### src/rtl/ddr3_cmd_arbiter_pkg.sv
// Shared encodings for the DDR3 command arbiter: FSM states and grant direction.
package ddr3_cmd_arbiter_pkg;

    typedef enum logic {
        ST_OPEN = 1'b0,
        ST_WSEQ = 1'b1
    } state_t;

    typedef enum logic {
        DIR_RD = 1'b0,
        DIR_WR = 1'b1
    } dir_t;

endpackage

### src/rtl/ddr3_cmd_arbiter.sv
// DDR3 command arbiter: merges write and read request ports into one registered
// command stream. Same-direction streaks are capped at STREAK_MAX while the
// other side waits; a write sequence (wr_lst_i=0) locks out reads until its
// last beat is accepted.
module ddr3_cmd_arbiter
    import ddr3_cmd_arbiter_pkg::*;
#(
    parameter int unsigned ADDRS        = 32,
    parameter int unsigned MEM_ID_WIDTH = 4,
    parameter int unsigned STREAK_MAX   = 4
) (
    input  logic                    clock,
    input  logic                    reset,
    input  logic                    wr_req_i,
    output logic                    wr_ack_o,
    input  logic                    wr_lst_i,
    input  logic [MEM_ID_WIDTH-1:0] wr_tid_i,
    input  logic [ADDRS-1:0]        wr_adr_i,
    input  logic                    rd_req_i,
    output logic                    rd_ack_o,
    input  logic [MEM_ID_WIDTH-1:0] rd_tid_i,
    input  logic [ADDRS-1:0]        rd_adr_i,
    output logic                    cmd_valid_o,
    input  logic                    cmd_ready_i,
    output logic                    cmd_write_o,
    output logic [MEM_ID_WIDTH-1:0] cmd_tid_o,
    output logic [ADDRS-1:0]        cmd_adr_o
);

    localparam int unsigned CW = $clog2(STREAK_MAX + 1);

    state_t          state;
    state_t          state_nxt;
    dir_t            dir;
    dir_t            acc_dir;
    logic [CW-1:0]   cnt;
    logic            grant_wr;
    logic            grant_rd;
    logic            slot_free;
    logic            wr_acc;
    logic            rd_acc;

    // FSM state register
    always_ff @(posedge clock) begin
        if (!reset) begin
            state <= ST_OPEN;
        end else begin
            state <= state_nxt;
        end
    end

    // Grant selection, handshake acks and next-state logic
    always_comb begin
        grant_wr  = 1'b0;
        grant_rd  = 1'b0;
        state_nxt = state;
        slot_free = ~cmd_valid_o | cmd_ready_i;

        case (state)
            ST_WSEQ: begin
                grant_wr = wr_req_i;
            end
            default: begin
                if (wr_req_i && rd_req_i) begin
                    if (cnt < CW'(STREAK_MAX)) begin
                        grant_wr = (dir == DIR_WR);
                        grant_rd = (dir == DIR_RD);
                    end else begin
                        grant_wr = (dir == DIR_RD);
                        grant_rd = (dir == DIR_WR);
                    end
                end else begin
                    grant_wr = wr_req_i;
                    grant_rd = rd_req_i;
                end
            end
        endcase

        wr_acc   = grant_wr & slot_free & reset;
        rd_acc   = grant_rd & slot_free & reset;
        wr_ack_o = wr_acc;
        rd_ack_o = rd_acc;
        acc_dir  = wr_acc ? DIR_WR : DIR_RD;

        if (wr_acc) begin
            state_nxt = wr_lst_i ? ST_OPEN : ST_WSEQ;
        end
    end

    // Streak tracking: only an accepted request moves dir/cnt
    always_ff @(posedge clock) begin
        if (!reset) begin
            dir <= DIR_RD;
            cnt <= '0;
        end else if (wr_acc || rd_acc) begin
            if (acc_dir == dir) begin
                if (cnt < CW'(STREAK_MAX)) begin
                    cnt <= cnt + CW'(1);
                end
            end else begin
                dir <= acc_dir;
                cnt <= CW'(1);
            end
        end
    end

    // Command register: load on accept, hold under backpressure, clear valid on drain
    always_ff @(posedge clock) begin
        if (!reset) begin
            cmd_valid_o <= 1'b0;
            cmd_write_o <= 1'b0;
            cmd_tid_o   <= '0;
            cmd_adr_o   <= '0;
        end else if (wr_acc || rd_acc) begin
            cmd_valid_o <= 1'b1;
            cmd_write_o <= wr_acc;
            cmd_tid_o   <= wr_acc ? wr_tid_i : rd_tid_i;
            cmd_adr_o   <= wr_acc ? wr_adr_i : rd_adr_i;
        end else if (cmd_ready_i) begin
            cmd_valid_o <= 1'b0;
        end
    end

endmodule

### config.mk
export PLATFORM = asap7
export DESIGN_NAME = ddr3_cmd_arbiter
export DESIGN_NICKNAME = d
export VERILOG_FILES = /design/src/rtl/ddr3_cmd_arbiter_pkg.sv /design/src/rtl/ddr3_cmd_arbiter.sv
export SDC_FILE = /design/constraint.sdc
export NUM_CORES = 1
export LEC_CHECK = 0
export ABC_AREA = 1
export BUFFER_PORTS_ARGS = -buffer_cell BUFx2_ASAP7_75t_R
export CORE_MARGIN = 2
export CORE_UTILIZATION = 38
export CORNER = BC
export CTS_CLUSTER_DIAMETER = 40
export DETAILED_ROUTE_END_ITERATION = 6
export PLACE_DENSITY = 0.67
export SLEW_MARGIN = 10
export SYNTH_ARGS = -nofsm -noshare
export SYNTH_HDL_FRONTEND = slang
export SYNTH_SLANG_ARGS = --single-unit
### constraint.sdc
# times in ps, capacitances in fF
create_clock -name clock -period 170 [get_ports clock]
set_input_delay 25.5 -clock clock [delete_from_list [all_inputs] [get_ports clock]]
set_output_delay 25.5 -clock clock [all_outputs]
set_load 1 [all_outputs]
== Word-level counts from Yosys, hierarchy flattened ==
Cells that the tools add are included.
Word-level totals
  register bits: 43
  bits in latches: 0
  bits in writable memories: 0
  memory bits (read-only): 0
  bits of input ports: 78
  memories kept: 0
Operators by class
  add/sub/neg operators: 1
  multiply operators: 0
  div/mod/pow operators: 0
  $lt $le $gt $ge: 1
  equality and inequality tests: 2
  shift operators: 0
  muxes and demuxes: 14
  bitwise gates (word level): 8
  reduce and logical (&&, ||, !) cells: 5
Operator list (number)
  $mux W32: 1
  $mux W1: 10
  $mux W3: 2
  $and A1 B1 Y1: 4
  $mux W4: 1
  $reduce_and A2 Y1: 2
  $add A3 B1 Y3 const B: 1
  $lt A3 B3 Y1 const B: 1
  $not A1 Y1: 3
  $ne A2 B1 Y1 const B: 1
  $reduce_bool A2 Y1: 1
  $eq A1 B1 Y1: 1
  $logic_and A1 B1 Y1: 1
  $logic_or A1 B1 Y1: 1
  $or A1 B1 Y1: 1

== Longest topological paths before layout ==
Gate-level depths: netlist of run 1.
  word-level depth: 10
  mapped depth: 9

== Worst setup path after synthesis of run 1 ==
OpenSTA, ideal clock, no wires.
  path type: flip-flop to flip-flop
  from: reg cnt[2]
  to: reg cnt[0]
  setup time: 14.0 ps
  arrival time: 165.2 ps
  data required time: 156.0 ps
  slack: -9.3 ps
  stages on the path, launching flop included: 9
  clock period less this slack: 179.3 ps
  cells stage by stage: DFFHQNx1 AND2x2 OAI21x1 NAND2x2 AND2x4 BUFx12f AOI21x1 NAND2x1 AOI21x1
Between the ends
  longest elaborated chain between the ends: 10
  elaborated cells on any way between the ends: 17
  classes of those cells: order compare (1); eq/ne (2); mux (8); bitwise (4); reduce/logical (2)
Ends and longest elaborated chain
  start, declared: RTL line ddr3_cmd_arbiter.sv:36  | logic [CW-1:0] cnt;
  start signal, assigned: RTL line ddr3_cmd_arbiter.sv:98  | cnt <= cnt + CW'(1);
  $lt A3 B3 Y1 *: RTL line ddr3_cmd_arbiter.sv:65, ddr3_cmd_arbiter.sv:97
  $mux W1: RTL line ddr3_cmd_arbiter.sv:65  | if (cnt < CW'(STREAK_MAX)) begin
  $mux W1: RTL line ddr3_cmd_arbiter.sv:64  | if (wr_req_i && rd_req_i) begin
  $mux W1: RTL line ddr3_cmd_arbiter.sv:59  | case (state)
  $and A1 B1 Y1 (2 in a row): RTL line ddr3_cmd_arbiter.sv:79  | wr_acc = grant_wr & slot_free & reset;
  $mux W1: RTL line ddr3_cmd_arbiter.sv:83  | acc_dir = wr_acc ? DIR_WR : DIR_RD;
  $eq A1 B1 Y1: RTL line ddr3_cmd_arbiter.sv:96  | if (acc_dir == dir) begin
  $ne A2 B1 Y1 (no line)
  $reduce_and A2 Y1 (no line)
Mark *: on every way between the ends. The rest lies on a longest branch, timed or not.
A chain may end at the register's enable or synchronous reset.

== Worst setup path in the final report of run 1 ==
  from: reg dir
  to: reg cnt[1]
Between the ends
  longest elaborated chain between the ends: 10
  elaborated cells on any way between the ends: 17
  classes of those cells: eq/ne (2); mux (8); bitwise (5); reduce/logical (2)
Ends and longest elaborated chain
  start, declared: RTL line ddr3_cmd_arbiter.sv:34  | dir_t dir;
  start signal, assigned: RTL line ddr3_cmd_arbiter.sv:101  | dir <= acc_dir;
  $not A1 Y1: RTL line ddr3_cmd_arbiter.sv:67, ddr3_cmd_arbiter.sv:69
  $mux W1: RTL line ddr3_cmd_arbiter.sv:65
  $mux W1: RTL line ddr3_cmd_arbiter.sv:64
  $mux W1: RTL line ddr3_cmd_arbiter.sv:59
  $and A1 B1 Y1 (2 in a row): RTL line ddr3_cmd_arbiter.sv:79
  $mux W1: RTL line ddr3_cmd_arbiter.sv:83
  $eq A1 B1 Y1: RTL line ddr3_cmd_arbiter.sv:96
  $ne A2 B1 Y1 (no line)
  $reduce_and A2 Y1 (no line)
Parallel ways exist; a longest one is shown, timed or not.

==> run metrics, run 1 <==
warnings from Yosys 1; post-route insts no fill ~550; DR vias/cell 5.54; clock latency on the worst-skew pair 40 ps; Hold Crit Class in2reg; crit share post-route 113%; Slew @ Worst Pin 56.5 ps; CP Launch Type flop; vias in the first global route 2987; max-cap viol count 0; Clock transition at path regs 29 ps; # DRC 0; crit end category flop; die height 13.4 um; Critical path origin dir; sequential share of power 41.6%; clk buf depth 2; # IOs 118; r2r startpoint dir; post-synth cell types 24; synthesized flop and latch total 43; Logic pwr share 36.7%; Placement Rows 34; Via Count about 3000; # H-tree levels 2; Final WS setup -22.5 ps; internal power just over 700 uW; grt ovf 0; final wirelength 939 um; syn_nets 333; Placeable Area 85.8 um2; Final Critical Period 193 ps; HP Start wr_lst_i; Placement Cell Area 45.2 um2; top-area cell type share of the netlist area between 30% and 40%; clock group share of total power 21.7%; Pwr Density 18900 mW/mm2; Synth-to-Final Area Change 63.0%; placed insts 454; share of layout cells above drive strength 1 57.1%; outcome complete, but fails checks; endpoints failing hold 0; static power due to leakage 0.0362 uW; Net Sw Power 320 uW; first-pass GRT wire length ~1.5 mm; ys async rst share 0%; leading post-synthesis cells by cell area DFFHQNx1, AOI22x1, AOI21x1; synthesized area 33.6 um2; post-DP HPWL 717 um; Clock Skews roughly 3.5 ps; Initial Util 39.2%; CTS buffer count 5; register area share after synthesis 37.3%; Mean Syn Cell Area 0.132 um2; TritonCTS clock tree done; die area 180 um2; clock tree sinks 43; main flop type after synthesis DFFHQNx1; Post-synth top cells INVx1, DFFHQNx1, NAND2x1; RSZ-0062 raised after global routing true; I/O Buffers 117; Worst EP required 198 ps; Setup CP Type reg2reg; VDD IR-drop max ~5.3 mV; count leader, synth INVx1; switching part of the total 30.9%; highest fanout seen on the critical path 5; Initial DRC Count 43; top cell type by total area after synthesis DFFHQNx1; antenna cells 0; largest net degree at the start of global routing 17; Final setup viols 42; first-pass iteration count of the detailed router 3; post-DR wirelength/cell 1.71 um; Slew Limit Fails 0; GRT Util Overall 6.29%; failing checks negative setup slack; Final Instance Area ~55 um2; Final TNS setup -839 ps; chip width 13.4 um; Final Wtd Congestion 0.540; Post-DRT Antenna Nets 0; Fmax achieved about 5200 MHz; Worst slew margin 82.4%; Root Driver BUFx2; Cells after Synth 255; CP arrival 221 ps; Final Power 1030 uW; Layout Nets 557
-- power groups by stage --
stage	logic [uW]	registers, uW	clock network [uW]
5_1_grt	398	432	240
4_1_cts	353	430	230
2_1_floorplan	187	444	0
6_report	380	430	225
3_5_place_dp	292	445	0
3_3_place_gp	290	445	0
-- registers in the layout, summed over array words and instances, names as in the netlist --
signal,count
cmd_tid_o,4
cmd_write_o,1
cmd_valid_o,1
dir,1
state,1
cnt,3
cmd_adr_o,32
-- repair_timing --
item                                    in CTS  in global routing
resized for setup                           19                 23
endpoints found under the setup margin      41                 42
hold endpoints to repair                    36                  0
gates cloned                                 1                  3
hold buffers                                72                  0
pin swaps                                    4                  3
setup buffers                                6                  4
-- critical path: stages, from the launching register on --
cell and delay, ps:
DFFHQNx2 53, XOR2x2 28, NAND2x2 11, NAND2x2 9, BUFx6f 14, BUFx3 13
AND2x4 18, AOI21x1 14, NAND2x1 9, AOI21x1 9
-- worst paths after layout --
check	end	slack, ps	cells after the start
setup / recovery	cnt[1]	-23	9
hold / removal	state	5	3
setup reg to reg	cnt[1]	-23	9
hold reg to reg	cmd_adr_o[21]	49	3
-- through the flow --
stage / setup slack, ps / hold slack, ps / utilization [%]
floorplan: -6.58 / 25.5 / -
global placement: -6.48 / 40.8 / 52.7
detailed placement: -9.09 / 41.2 / 52.7
CTS: -22.5 / 3.93 / 61.6
global route: -28.6 / 2.54 / 63.8
finish: -22.5 / 5.02 / 63.8
-- cells by family after synthesis --
kind of cell    share of synthesized area, %
xor+xnor                                1.43
simple gates                            16.0
flops                                   37.3
buf+inv                                 12.4
compound gates                          32.8
-- placed cells by master, fill, tap and decap left out, drive strengths merged --
cell type | netlist | layout
NAND3 | 1 | 1
OA211 | 1 | 1
DFFHQN | 43 | 43
XOR2 | 2 | 2
OA21 | 3 | 3
AOI22 | 36 | 36
NAND2 | 44 | 44
INV | 49 | 50
AND2 | 3 | 4
AO21 | 1 | 1
AND3 | 1 | 1
AOI21 | 40 | 40
NOR2 | 9 | 9
XNOR2 | 1 | 1
OAI21 | 5 | 5
BUF | 16 | 239
-- layer usage --
| layer | vias up | wire length, um | global-route usage [%] | part of all wire (%) |
|---|---|---|---|---|
| M3 | 179 | 414 | 11.8 | 44 |
| M2 | 1515 | 340 | 12.3 | 36 |
| M6 | 0 | 0 | 0 | 0 |
| M5 | 0 | 74 | 2.91 | 7.9 |
| M7 | - | 0 | 0 | 0 |
| M4 | 70 | 109 | 3.93 | 12 |
| M1 | 1273 | - | - | - |
-- cell type report --
cell class,instances,area (um2)
Clock inverter,1,0.0729
Multi-Input combinational cell,148,17.9
Fill cell,431,31.0
Timing Repair Buffer,232,19.2
Clock buffer,7,0.714
Sequential cell,43,12.6
Tap cell,68,1.98
Inverter,49,2.25
Power figures use the tool's default switching activity.
==> run 2, diff against run 1 <==
- ABC_AREA: 1 -> 0
- PLACE_DENSITY: 0.67 -> 0.68
==> run 2 against run 1 <==
The flow still finishes with violations (negative setup slack). Sequential power fell by 1%. Wire length fell by 8.7%. Cell count down 26%. Clock-buffer cell count is 1 higher. Flip-flop and latch count stayed put. Via count fell by 16%. Power shrank 12%. Critical path type is now reg2out. Largest cell class is now multi-input combinational cells.
==> run metrics, run 2 <==
CP top delay family flip-flops; Cells after Synth around 210; vias in the first global route 2417; register area 12.6 um2; TritonCTS clock tree done; commonest non-fill, non-tap cell in the layout BUFx2; Final WS setup -13.5 ps; Final TNS setup -76.7 ps; post-DR wirelength/cell approximately 2.1 um; top cell type by total area after synthesis DFFHQNx1; adder-cell share of the synthesized area 0%; I/O Buffers between 100 and 150; Post-synth top cells INVx1, DFFHQNx1, AND2x4, AO222x2, BUFx2; GRT Util Overall 5.87%; compound-cell area share of the yosys netlist 27.0%; placed insts 388; outcome complete, but fails checks; Clock transition at path regs ~28 ps; Final setup viols 30; Logic pwr share 29.1%; most used cell, CP BUFx6f; antenna cells 0; CTS buffer count 5; Root Driver BUFx2; Final Util 56.5%; largest net degree at the start of global routing 32; DR vias/cell about 6.3; Placement Rows 32; syn_nets 286; static power due to leakage ~0.029 uW; Pwr Density 20900 mW/mm2; chip width 13.1 um; cell depth of the worst hold path 3; ys async rst share 0%; Worst EP required 145 ps; Post-DRT Antenna Nets 0; HP Start cmd_ready_i; post-synth cell types 24; r2r setup slk -5 ps; r2r worst-path depth 6; # DRC 0; CP Launch Type flop; Via Count 2555; Net Sw Power 235 uW; post-DP HPWL 659 um; switching part of the total about a quarter; cts hold-fix bufs 0; crit share post-route 108%; Worst Path Buf+Inv 2; clock group share of total power around 24%; failing checks negative setup slack; biggest regs cmd_adr_o x32, cmd_tid_o x4, cnt x3; area of the multi-input gates roughly 15 um2; clk buf depth 2; Fmax achieved 5450 MHz; Synth-to-Final Area Change 40.2%; slowest CP cell DFFHQNx2; first-pass iteration count of the detailed router 3; largest family of logic cells by synthesized area compound AO/OA/AOI/OAI gates; leading post-synthesis cells by cell area DFFHQNx1, AO222x2, AND2x4; register area share after synthesis 40.1%; Setup CP Type reg2out; Mean Syn Cell Area 0.150 um2; Worst slew margin 70.0%; CP arrival 158 ps; Largest register FFs 32; final wirelength 857 um; die height 13.1 um; clock latency on the worst-skew pair 40 ps; Initial Util 40.3%; Initial DRC Count 68; RSZ-0062 raised after global routing true; main flop type after synthesis DFFHQNx1; VDD IR-drop max 6.31 mV; Final Critical Period 184 ps; synthesized area between 30 and 40 um2; most flop-heavy register cmd_adr_o; Critical path origin dir; internal power 679 uW; fillcell total 413; clock tree sinks 43; endpoints failing hold 0; share of layout cells above drive strength 1 68.3%; Placeable Area 77.4 um2; synthesized flop and latch total 43; Clock Skews 3.24 ps; sequential share of power 46.5%; Worst Hold End cmd_valid_o; die area 171 um2; Hold Crit Class in2reg; r2r endpoint cmd_adr_o[0]; worst path cell trace XOR2x1 -> OA21x2 -> BUFx6f -> BUFx6f; CP max stage delay 49 ps; post-route insts no fill 405; grt ovf 0; count leader, synth INVx1; r2r startpoint dir; # H-tree levels 2; most frequent cells in the layout BUFx2, INVx1, DFFHQNx1, AO222x2, AND2x4; Final Wtd Congestion around 0.55; first-pass GRT wire length 1.26 mm; Slew @ Worst Pin 96.1 ps; Slew Limit Fails 0; max-cap viol count 0; highest fanout seen on the critical path 2; XOR/XNOR Fraction of Synth Area 1.07%; post-synthesis simple-gate area fraction 20.4%; warnings from Yosys 1; pre-CTS WS between 3 and 4 ps; top-area cell type share of the netlist area 40.1%; crit end category primary output; # IOs 118; Layout Nets 418
==> run 2: logic make-up (layout without fill, tap and decap cells) <==
family | Yosys count | count (layout)
flip-flops | 43 | 43
XOR/XNOR | 2 | 2
AND/OR/NAND/NOR | 48 | 48
buffers and inverters | 61 | 194
AO/OA/AOI/OAI | 54 | 54
==> run 2: stage by stage <==
stage               instance area [um2]  hold WS, ps  total power [uW]
floorplan                          31.2         35.9               609
global placement                   41.7         51.4               693
detailed placement                 41.7         51.3               694
CTS                                43.3         7.82               917
global route                       43.8         6.48               944
finish                             43.8         9.35               914
==> run 2: area by class of cell <==
class                      count  area share (%)
clock buffer                   8            1.80
multi-input combinational    104            34.6
tap                           64            4.26
timing repair buffer         142            26.3
inverter                      44            4.40
sequential                    43            28.7
==> run 2: per-layer routing <==
metal / wire [um] / GRT usage, % / vias to the layer above
M1: - / - / 999
M2: 315 / 12.5 / 1288
M3: 336 / 9.78 / 189
M4: 113 / 3.34 / 79
M5: 91 / 3.59 / 0
M6: 0 / 0 / 0
M7: 0 / 0 / -
==> run 2: worst max path at each step <==
stage | depth (start not counted) | slack [ps] | to
3_3_place_gp | 5 | 5 | cmd_adr_o[20]
3_5_place_dp | 5 | 3 | cmd_adr_o[19]
6_report | 4 | -14 | wr_ack_o
4_1_cts | 4 | -14 | wr_ack_o
5_1_grt | 4 | -20 | wr_ack_o
2_1_floorplan | 5 | 0.5 | cmd_adr_o[26]
==> run 2: worst register-to-register path, delay by kind of cell (launching register included) <==
family	cells	stage delay [ps]
AOI/OAI and AO/OA	2	63
xor gates and xnor gates	1	21
buffers and inverters	2	29
DFF	1	49
and+or+nand+nor	1	14
==> run 2: power by group through the flow <==
| stage | Combinational, uW | Sequential, uW | Clock [uW] |
|---|---|---|---|
| after global placement | 253 | 440 | 0 |
| after floorplan | 169 | 440 | 0 |
| final | 266 | 425 | 223 |
| after global routing | 279 | 426 | 239 |
| after detailed placement | 254 | 440 | 0 |
| after CTS | 263 | 425 | 228 |
==> run 2: what timing repair did <==
action,in CTS,in global routing
resized for setup,9,12
hold endpoints to repair,0,0
pin swaps,2,2
endpoints found under the setup margin,2,41
setup buffers,5,1
cloned,1,3
